File: src/rtl/parking_pkg.sv
// rtl/parking_pkg.sv - shared types for the parking gate arbiter
package parking_pkg;

  // Gate sequencer states; the 2-bit encoding is fully used.
  typedef enum logic [1:0] {
    IDLE      = 2'd0,
    SERVE_IN  = 2'd1,
    SERVE_OUT = 2'd2,
    CLOSING   = 2'd3
  } gate_state_t;

  // Lane identifier, also used as the round-robin priority token.
  typedef enum logic {
    LANE_IN  = 1'b0,
    LANE_OUT = 1'b1
  } lane_t;

  // The lane that gets priority after the given lane has been served.
  function automatic lane_t other_lane(input lane_t served);
    return (served == LANE_IN) ? LANE_OUT : LANE_IN;
  endfunction

endpackage

File: src/rtl/parking_hold_timer.sv
// rtl/parking_hold_timer.sv - cycle counter with clear, enable and terminal compare
module parking_hold_timer #(
  parameter int TMR_W = 16
) (
  input  logic             clk,
  input  logic             reset,
  input  logic             clear,
  input  logic             enable,
  input  logic [TMR_W-1:0] terminal,
  output logic             expired
);

  localparam logic [TMR_W-1:0] ONE = TMR_W'(1);

  logic [TMR_W-1:0] count;

  // Count up while enabled; clear has priority so a state change restarts at 0.
  always_ff @(posedge clk or posedge reset) begin
    if (reset) begin
      count <= '0;
    end else if (clear) begin
      count <= '0;
    end else if (enable) begin
      count <= count + ONE;
    end
  end

  // Expired is asserted during the cycle whose count equals the terminal value.
  assign expired = (count == terminal);

endmodule

File: src/rtl/parking_gate_arbiter.sv
// rtl/parking_gate_arbiter.sv - shared barrier sequencer for entry and exit lanes
module parking_gate_arbiter
  import parking_pkg::*;
#(
  parameter int CNT_W          = 8,
  parameter int CAPACITY       = 255,
  parameter int TIMEOUT_CYCLES = 1000,
  parameter int CLOSE_CYCLES   = 4,
  parameter int TMR_W          = 16
) (
  input  logic             clk,
  input  logic             reset,
  input  logic             req_in,
  input  logic             req_out,
  input  logic             pass_sense,
  input  logic [CNT_W-1:0] occupancy,
  output logic             grant_in,
  output logic             grant_out,
  output logic             gate_open,
  output logic             car_enter,
  output logic             car_exit,
  output logic             full,
  output logic             timeout
);

  localparam logic [CNT_W-1:0] CAP        = CNT_W'(CAPACITY);
  localparam logic [TMR_W-1:0] SERVE_TERM = TMR_W'(TIMEOUT_CYCLES - 1);
  // The IDLE arbitration cycle is the last closed cycle of the hold-off, so
  // CLOSING itself lasts one cycle less than the full hold-off.
  localparam logic [TMR_W-1:0] CLOSE_TERM =
    TMR_W'((CLOSE_CYCLES > 1) ? (CLOSE_CYCLES - 2) : 0);

  gate_state_t      state, state_n;
  lane_t            prio, prio_n;
  logic             grant_in_n, grant_out_n;
  logic             car_enter_n, car_exit_n, timeout_n;
  logic             full_n;
  logic             in_ok, out_ok;
  logic             tmr_clear, tmr_enable, tmr_expired;
  logic [TMR_W-1:0] tmr_term;

  // Entry also checks the registered full flag so a grant never coincides with full=1.
  assign in_ok  = req_in  & (occupancy < CAP) & ~full;
  assign out_ok = req_out & (occupancy != '0);
  assign full_n = (occupancy >= CAP);

  parking_hold_timer #(
    .TMR_W (TMR_W)
  ) u_hold_timer (
    .clk      (clk),
    .reset    (reset),
    .clear    (tmr_clear),
    .enable   (tmr_enable),
    .terminal (tmr_term),
    .expired  (tmr_expired)
  );

  // State, priority token and all outputs are registered.
  always_ff @(posedge clk or posedge reset) begin
    if (reset) begin
      state     <= IDLE;
      prio      <= LANE_OUT;
      grant_in  <= 1'b0;
      grant_out <= 1'b0;
      gate_open <= 1'b0;
      car_enter <= 1'b0;
      car_exit  <= 1'b0;
      full      <= 1'b0;
      timeout   <= 1'b0;
    end else begin
      state     <= state_n;
      prio      <= prio_n;
      grant_in  <= grant_in_n;
      grant_out <= grant_out_n;
      gate_open <= grant_in_n | grant_out_n;
      car_enter <= car_enter_n;
      car_exit  <= car_exit_n;
      full      <= full_n;
      timeout   <= timeout_n;
    end
  end

  // Next-state, next-output and hold-timer control.
  always_comb begin
    state_n     = state;
    prio_n      = prio;
    grant_in_n  = 1'b0;
    grant_out_n = 1'b0;
    car_enter_n = 1'b0;
    car_exit_n  = 1'b0;
    timeout_n   = 1'b0;
    tmr_clear   = 1'b0;
    tmr_enable  = 1'b0;
    tmr_term    = SERVE_TERM;

    case (state)
      IDLE: begin
        tmr_clear = 1'b1;
        if (in_ok && (!out_ok || prio == LANE_IN)) begin
          state_n    = SERVE_IN;
          grant_in_n = 1'b1;
          prio_n     = other_lane(LANE_IN);
        end else if (out_ok) begin
          state_n     = SERVE_OUT;
          grant_out_n = 1'b1;
          prio_n      = other_lane(LANE_OUT);
        end
      end

      SERVE_IN, SERVE_OUT: begin
        tmr_term = SERVE_TERM;
        if (pass_sense) begin
          state_n     = CLOSING;
          tmr_clear   = 1'b1;
          car_enter_n = (state == SERVE_IN);
          car_exit_n  = (state == SERVE_OUT);
        end else if (tmr_expired) begin
          state_n   = CLOSING;
          tmr_clear = 1'b1;
          timeout_n = 1'b1;
        end else begin
          tmr_enable  = 1'b1;
          grant_in_n  = (state == SERVE_IN);
          grant_out_n = (state == SERVE_OUT);
        end
      end

      CLOSING: begin
        tmr_term = CLOSE_TERM;
        if (tmr_expired) begin
          state_n   = IDLE;
          tmr_clear = 1'b1;
        end else begin
          tmr_enable = 1'b1;
        end
      end

      default: begin
        state_n   = IDLE;
        tmr_clear = 1'b1;
      end
    endcase
  end

endmodule

File: config.mk
export PLATFORM = asap7
export DESIGN_NAME = parking_gate_arbiter
export DESIGN_NICKNAME = d
export VERILOG_FILES = /design/src/rtl/parking_pkg.sv /design/src/rtl/parking_hold_timer.sv /design/src/rtl/parking_gate_arbiter.sv
export SDC_FILE = /design/constraint.sdc
export NUM_CORES = 1
export LEC_CHECK = 0
export BUFFER_PORTS_ARGS = -buffer_cell BUFx2_ASAP7_75t_R
export CORE_ASPECT_RATIO = 0.75
export CORE_MARGIN = 2
export CORE_UTILIZATION = 55
export CORNER = BC
export CTS_CLUSTER_SIZE = 12
export DETAILED_ROUTE_END_ITERATION = 16
export PLACE_DENSITY = 0.85
export SYNTH_ARGS = -nofsm -noshare
export SYNTH_HDL_FRONTEND = slang
export SYNTH_SLANG_ARGS = --single-unit
File: constraint.sdc
# times in ps, capacitances in fF
create_clock -name clk -period 385 [get_ports clk]
set_clock_uncertainty 5 [all_clocks]
set_input_delay 57.75 -clock clk [delete_from_list [all_inputs] [get_ports clk]]
set_output_delay 57.75 -clock clk [all_outputs]
set_load 5 [all_outputs]
### After elaboration in Yosys (flattened, before gate mapping)

Index checks and enable logic that the tools add are counted.

| word-level totals | value |
|---|---|
| bits in registers | 26 |
| logic and storage cells | 68 |

| operators by class | value |
|---|---|
| add/sub/neg operators | 1 |
| order comparisons | 2 |
| equal/unequal tests | 7 |
| muxes and demuxes | 32 |
| bitwise operators | 6 |
| reduce and logical (&&, ||, !) cells | 10 |

Operators by type and width:

| operator | number |
|---|---|
| 16-bit two-way mux | 2 |
| 1-bit two-way mux | 19 |
| 16-bit by 1-bit adder with 16-bit output, second input constant | 1 |
| 16-bit by 10-bit equality test with 1-bit output | 1 |
| 10-bit two-way mux | 1 |
| 2-bit two-way mux | 5 |
| 8-bit greater-or-equal comparator, second input constant | 1 |
| 8-bit < comparator, second input constant | 1 |
| 8-bit nonzero test | 1 |
| 3-bit inequality test, second input constant | 2 |
| 1-bit one-hot mux with 2 select lines | 3 |
| 2-bit one-hot mux with 3 select lines | 1 |
| 2-bit equality test, second input constant | 2 |
| 2-bit nonzero test | 2 |
| 1-bit bitwise AND | 3 |
| 1-bit one-hot mux with 3 select lines | 1 |
| 3-bit AND reduction | 1 |
| 2-bit by 1-bit equality test with 1-bit output, second input constant | 1 |
| 2-bit logical NOT | 1 |
| 2-bit inequality test, second input constant | 1 |
| 1-bit NOT | 2 |
| 2-bit AND reduction | 1 |
| 2-bit OR reduction | 1 |
| 1-bit logical AND | 1 |
| 3 further kinds | 3 |

### Depth between registers and ports, before layout

Gate-level depths: netlist of the first run.

| depth | value |
|---|---|
| depth after elaboration | 8 |
| depth in mapped cells | 7 |

### Cells and area by module

A second synthesis of the first run with hierarchy kept.

| unflattened totals | value |
|---|---|
| cells, all modules | 168 |
| area total of the unflattened synthesis | 23.955 um^2 |

By module, submodules not included:

| module | times used | cells each | area each (um^2) |
|---|---|---|---|
| parking_hold_timer | 1 | 102 | 15.469 |
| parking_gate_arbiter | 1 | 66 | 8.486 |

### Least setup slack after synthesis of the first run

OpenSTA, ideal clock, no wires.

| timing path | value |
|---|---|
| kind | flip-flop to flip-flop |
| from | register u_hold_timer.count[2] |
| to | register u_hold_timer.count[15] |
| library setup time | 14.5 ps |
| arrival time | 209.1 ps |
| required time | 365.5 ps |
| slack | 156.3 ps |
| cell stages (with the launch flop) | 6 |
| path buffers | 0 |
| clock period less this slack | 228.7 ps |
| cell sequence | DFFASRHQNx1 OR5x1 OR4x2 OR5x1 XOR2x2 AND2x4 |

| on the way | value |
|---|---|
| cells in the longest elaborated chain, start to end | 5 |

Ends and longest elaborated chain:

| element | line | RTL |
|---|---|---|
| start, declared | parking_hold_timer.sv:15 | `logic [TMR_W-1:0] count;` |
| start signal, assigned | parking_hold_timer.sv:24 | `count <= count + ONE;` |
| parallel branches: the longest is 5 deep, another holds 16-bit by 1-bit adder with 16-bit output | n/a |  |

Parallel ways; which one is timed is not known. The select of a mux whose other input is x is not followed.
A chain may end at the register's enable or synchronous reset.

### Worst setup path after layout of the first run

| timing path | value |
|---|---|
| from | register u_hold_timer.count[0] |
| to | register u_hold_timer.count[15] |

The elaborated chain is that of the path after synthesis.

==> results.toml, run 1 <==
[clock_network]
worstSkewPairLatency_ps = 39
cts-buffers-inserted = 3
clk_pin_slew_worst_paths_ps = 33
cts_hold_buf = 0
ctsResizeCount = 0
clock_sinks = 26
cts_root_buf = "BUFx2"
cts_setup_buffers = 0
cts_tree = "built"
cts_buffer_depth = 2
h-tree-depth = 1

[detailed_routing]
wl_m2_microns = 130
drtIter0Drc = 20
wl_m4_microns = 41
drcViolationCount = 0
vias = 1337
wl_m3_microns = 155
wl_microns = 333
wl_per_cell_microns = 1.53
first_pass_iters = 2
vias_per_cell = 6.16
ant_nets = 0

[power_and_ir_drop]
leakage_uw = 0.0115
powerDensity_nw_per_um2 = 12400
ir_drop_mv = 2.60

[critical_path]
path_buf_inv = 0
critPathMaxFanout = 7
crit_top_cell = "OR5x1"
cpPeakStageDelay_ps = 63
start_kind = "flip-flop"
critPathTopFamily = "simple AND/OR/NAND/NOR gates"
cp_slowest_cell = "DFFASRHQNx1"
crit_chain = "OR5x1, OR4x2, OR5x1, XOR2x2, AND2x4"
reg2reg_depth = 5
end_kind = "flip-flop"
cp.depth = 5
worstPathArrival_ps = 266
crit_type = "flip-flop to flip-flop"
critPathRequiredTime_ps = 406

[timing]
hold_violations = 0
tightest_slew_ps = 156
report.final.slew_viol_count = 0
fmaxAchievable_ghz = 4.09
maxSlewHeadroom = 0.513
post-route-period-util = 0.635
fin_crit_ps = 245
fin_setup_tns_ps = 0
setup_viol = 0
grt_setup_unrepaired = "no"

[grt]
globalRouteTotalUtil = 0.0400
grt_start_max_net_pins = 27
grt_pass1_wl_microns = 539
grt_pass1_vias = 1211
gr-total-overflow = 0

[logic_synthesis]
synth_comb_area_leader = "simple AND/OR/NAND/NOR gates"
synth_ff_type = "DFFASRHQNx1"
synthDistinctLibCells = 28
ys_seq_area_frac = 0.487
synthAdderAreaFrac = 0.00648
synth_most_common_cell = "DFFASRHQNx1"
synth_warnings = 1
synth_xor_area_frac = 0.0317
synthTopCellsByCount = "DFFASRHQNx1, AND3x1, NAND2x1, INVx1, AND2x2"
synth_area_sq_um = 20.2
synth-seq-cells = 26
synth.top_cell.area_share = 0.487
synth_compound_area_frac = 0.0937
synth_area_leader_cell = "DFFASRHQNx1"
post_synth.cell_area_avg_sq_um = 0.147
synth_area_leaders = "DFFASRHQNx1, AND3x1, NAND2x1"
syn_inst = 138
synthArstFlopShare = 1.00
synth_simple_gate_area_frac = 0.329

[hold_path]
min_path_cells = 2
min_path_type = "input port to flip-flop"

[cells_and_area]
area_growth_pct = 16.6
n_antenna_cell = 0
final_layout_size_suffix_gt1_frac = 0.304
stdcell_area_sq_um = 23.6
nets = 195

[die]
io_pins = 20
die_h_microns = 9.25
rows = 18
die_w_microns = 11.0
start_util = 0.602
core-area_sq_um = 33.6
dieArea_sq_um = 102

[placement]
gp_congestion = 0.534
dpl_cell_area_sq_um = 23.3
dp.final_hpwl_microns = 266
port_buffers = 19

[outcome]
status = "finished, final reports clean"

[flow_run]
max_cap_violations = 0
==> registers in the layout, indices dropped and copies added (netlist names) <==
register            flops
timeout                 1
state                   2
gate_open               1
grant_out               1
car_exit                1
grant_in                1
prio                    1
car_enter               1
u_hold_timer.count     16
full                    1
==> routing by layer <==
metal / GRT usage / share of wire
M4: 0.0276 / 0.12
M2: 0.0824 / 0.39
M3: 0.0770 / 0.47
M7: 0 / 0
M6: 0 / 0
M5: 0.00926 / 0.015
==> metrics by stage <==
step | std cells | util | total power, uW | hold slack, ps | worst slack [ps]
after CTS | 217 | 0.703 | 293 | 22.6 | 141
final | 217 | 0.703 | 292 | 22.9 | 140
after global placement | 213 | 0.694 | 248 | 45.7 | 149
after global routing | 217 | 0.703 | 302 | 21.9 | 136
after detailed placement | 213 | 0.694 | 251 | 45.8 | 146
after floorplan | 163 | - | 240 | 43.3 | 156
==> cell families after synthesis <==
family / Yosys count
and+or+nand+nor: 70
DFF: 26
AOI/OAI and AO/OA: 18
buffers and inverters: 18
xor gates and xnor gates: 4
adders and majority gates: 1
other: 1
==> cells in the final DEF (no fill, tap or decap), drive strengths merged, types with 5 or more instances in the layout <==
master,count
AND3,16
BUF,22
OR2,6
NAND2,14
INV,14
TIEHI,26
DFFASRHQN,26
OR3,6
AND2,10
OA21,6
OR4,6
OAI21,5
==> worst register-to-register path, delay by kind of cell (launching register included) <==
kind	cells	stage delay, ps
xor gates and xnor gates	1	27
and+or+nand+nor	4	138
DFF	1	63
==> power by group <==
| group | leakage [uW] | internal, uW | switching (uW) |
|---|---|---|---|
| Combinational | 0.00856 | 58.6 | 66.4 |
| Clock | 0.000179 | 12.2 | 31.0 |
| Sequential | 0.00273 | 99.4 | 24.1 |
| Total | 0.0115 | 170 | 122 |
==> cell type report <==
type | count | area [sq um]
tie cells | 26 | 1.14
clock buffers | 3 | 0.219
inverters | 13 | 0.569
multi-input cells | 93 | 9.32
repair buffers | 19 | 1.39
clock inverters | 1 | 0.0729
well taps | 36 | 1.05
fillers | 185 | 9.99
flip-flops and latches | 26 | 9.86
==> worst paths after layout <==
kind | slack (ps) | end | start
setup / recovery | 140 | u_hold_timer.count[15]$_DFF_PP0_ | u_hold_timer.count[0]$_DFF_PP0_
hold / removal | 23 | car_enter$_DFF_PP0_ | pass_sense
setup reg to reg | 140 | u_hold_timer.count[15]$_DFF_PP0_ | u_hold_timer.count[0]$_DFF_PP0_
hold reg to reg | 47 | u_hold_timer.count[4]$_DFF_PP0_ | u_hold_timer.count[4]$_DFF_PP0_
max in group asynchronous | 267 | prio$_DFFE_PP1P_ | reset
min in group asynchronous | 46 | u_hold_timer.count[8]$_DFF_PP0_ | reset
No activity file was read; power rests on OpenSTA's default activity.
==> run 2: changes to the inputs <==
- ABC_AREA: not set -> 1
- PLACE_DENSITY: 0.85 -> 0.84
- clock period: 385 -> 245 ps (I/O delays scaled with it)
==> results.toml, run 2 <==
[outcome]
status = "finished, final reports clean"

[logic_synthesis]
synth-seq-cells = 26
synthArstFlopShare = 1.00
synth_ff_type = "DFFASRHQNx1"
synth.top_cell.area_share = 0.387
post_synth.cell_area_avg_sq_um = 0.133
synthTopCellsByCount = "NOR2x1, NAND2x1, INVx1, DFFASRHQNx1, OAI21x1"
synth_most_common_cell = "NOR2x1"
synth_warnings = 1
synthDistinctLibCells = 30
synth_area_leader_cell = "DFFASRHQNx1"
synth_area_leaders = "DFFASRHQNx1, NOR2x1, NAND2x1"
syn_inst = 191
ys_seq_area_frac = 0.387
synth_area_sq_um = 25.5

[critical_path]
crit_type = "flip-flop to flip-flop"
worstPathArrival_ps = 230
reg2reg_slack_ps = 36
critPathRequiredTime_ps = 266
critPathMaxFanout = 6
end_kind = "flip-flop"
start_kind = "flip-flop"

[cells_and_area]
area_growth_pct = 14.3
fillers = 233
nets = 250
final_layout_size_suffix_gt1_frac = 0.226
n_antenna_cell = 0
reg.largest.list = "u_hold_timer.count (16), state (2)"
mostFrequentLayoutCells = "NOR2x1, NAND2x1, INVx1, DFFASRHQNx1, TIEHIx1"
largest_reg_flops = 16
layout_commonest_cell = "NOR2x1"
regMostFlops = "u_hold_timer.count"

[detailed_routing]
drtIter0Drc = 32
drcViolationCount = 0
wl_per_cell_microns = 1.35
wl_m3_microns = 171
ant_nets = 0
wl_m2_microns = 155
wl_m4_microns = 33
vias_per_cell = 5.64
wl_microns = 373
first_pass_iters = 2
vias = 1562

[grt]
grt_pass1_vias = 1545
grt_pass1_wl_microns = 676
grt_start_max_net_pins = 18
gr-total-overflow = 0
globalRouteTotalUtil = 0.0427

[timing]
maxSlewHeadroom = 0.678
fmaxAchievable_ghz = 4.79
post-route-period-util = 0.853
setup_viol = 0
fin_setup_tns_ps = 0
tightest_slew_ps = 103
report.final.slew_viol_count = 0
setup_ws_ps = 36.0
grt_setup_unrepaired = "no"
fin_crit_ps = 209
hold_violations = 0
fin_hold_ws_ps = 6.73

[clock_network]
clock_sinks = 26
clk_pin_slew_worst_paths_ps = 31
cts_tree = "built"
cts_setup_buffers = 0
cts_hold_buf = 0
cts-buffers-inserted = 3
ctsResizeCount = 0
cts_root_buf = "BUFx2"
h-tree-depth = 1
worstSkewPairLatency_ps = 37
cts_buffer_depth = 2

[die]
die_h_microns = 9.89
start_util = 0.577
dieArea_sq_um = 117
io_pins = 20
rows = 21
die_w_microns = 11.9
core-area_sq_um = 44.1

[power_and_ir_drop]
leakage_uw = 0.0133
ir_drop_mv = 7.95
powerDensity_nw_per_um2 = 19400

[placement]
place_ws_ps = 38.1
dp.final_hpwl_microns = 323
port_buffers = 19
gp_congestion = 0.546

[flow_run]
max_cap_violations = 0

[hold_path]
min_path_type = "input port to flip-flop"
run 2: cell count changes in the layout (fill, tap and decap cells not counted), moves of 7 or more:
cell,previous run,this run
INVx1,13,30
AOI21x1,1,8
AND3x1,16,4
NAND2x1,14,31
NOR2x1,3,33
run 2: report_power, final:
group | internal [uW] | switching (uW)
sequential | 152 | 37.5
clock | 16.9 | 45.6
combinational | 112 | 201
total | 280 | 284
run 2: worst max-delay path, stage by stage (launching register included):
cell	delay (ps)
DFFASRHQNx1	65
NOR2x1	26
OAI21x1	19
INVx1	10
NOR2x1	9
NAND2x1	8
OAI21x1	27
NAND2x1	17
OAI21x1	11
run 2: final timing paths:
check,start,end,cells past startpoint
worst max-delay path,state[1]$_DFFE_PP0P_,state[1]$_DFFE_PP0P_,8
worst min-delay path,pass_sense,car_exit$_DFF_PP0_,2
worst max register to register,state[1]$_DFFE_PP0P_,state[1]$_DFFE_PP0P_,8
worst min register to register,u_hold_timer.count[10]$_DFF_PP0_,u_hold_timer.count[10]$_DFF_PP0_,2
max in group asynchronous,reset,u_hold_timer.count[4]$_DFF_PP0_,3
min in group asynchronous,reset,grant_out$_DFF_PP0_,2
run 2: kinds of logic (layout without fill, tap and decap cells):
logic type,Yosys count,in the layout,share of synthesized area
AOI/OAI and AO/OA,25,25,0.114
xor gates and xnor gates,3,3,0.0189
buffers and inverters,37,56,0.0767
DFF,26,26,0.387
other,1,26,0.00172
and+or+nand+nor,99,99,0.401
run 2: metrics by stage:
stage                     instances  cell area, sq um  utilization  total power (uW)
after CTS                       277              29.1        0.660               569
after floorplan                 216              26.6            -               477
after detailed placement        274              28.9        0.655               508
final                           277              29.1        0.660               564
after global routing            277              29.1        0.660               589
after global placement          274              28.9        0.655               506
run 2: area by class of cell:
| class | count | area, sq um | area share |
|---|---|---|---|
| timing repair buffer | 21 | 1.56 | 0.0536 |
| tie | 26 | 1.14 | 0.0391 |
| multi-input combinational | 127 | 13.6 | 0.468 |
| tap | 42 | 1.22 | 0.0421 |
| clock buffer | 3 | 0.219 | 0.00752 |
| inverter | 32 | 1.49 | 0.0511 |
| sequential | 26 | 9.86 | 0.339 |
run 2: routing by layer:
layer	track usage	vias up	share of wire
M1	-	645	-
M2	0.102	829	0.42
M3	0.0831	73	0.46
M4	0.0152	15	0.088
M5	0.00772	0	0.035
M6	0	0	0
M7	0	-	0
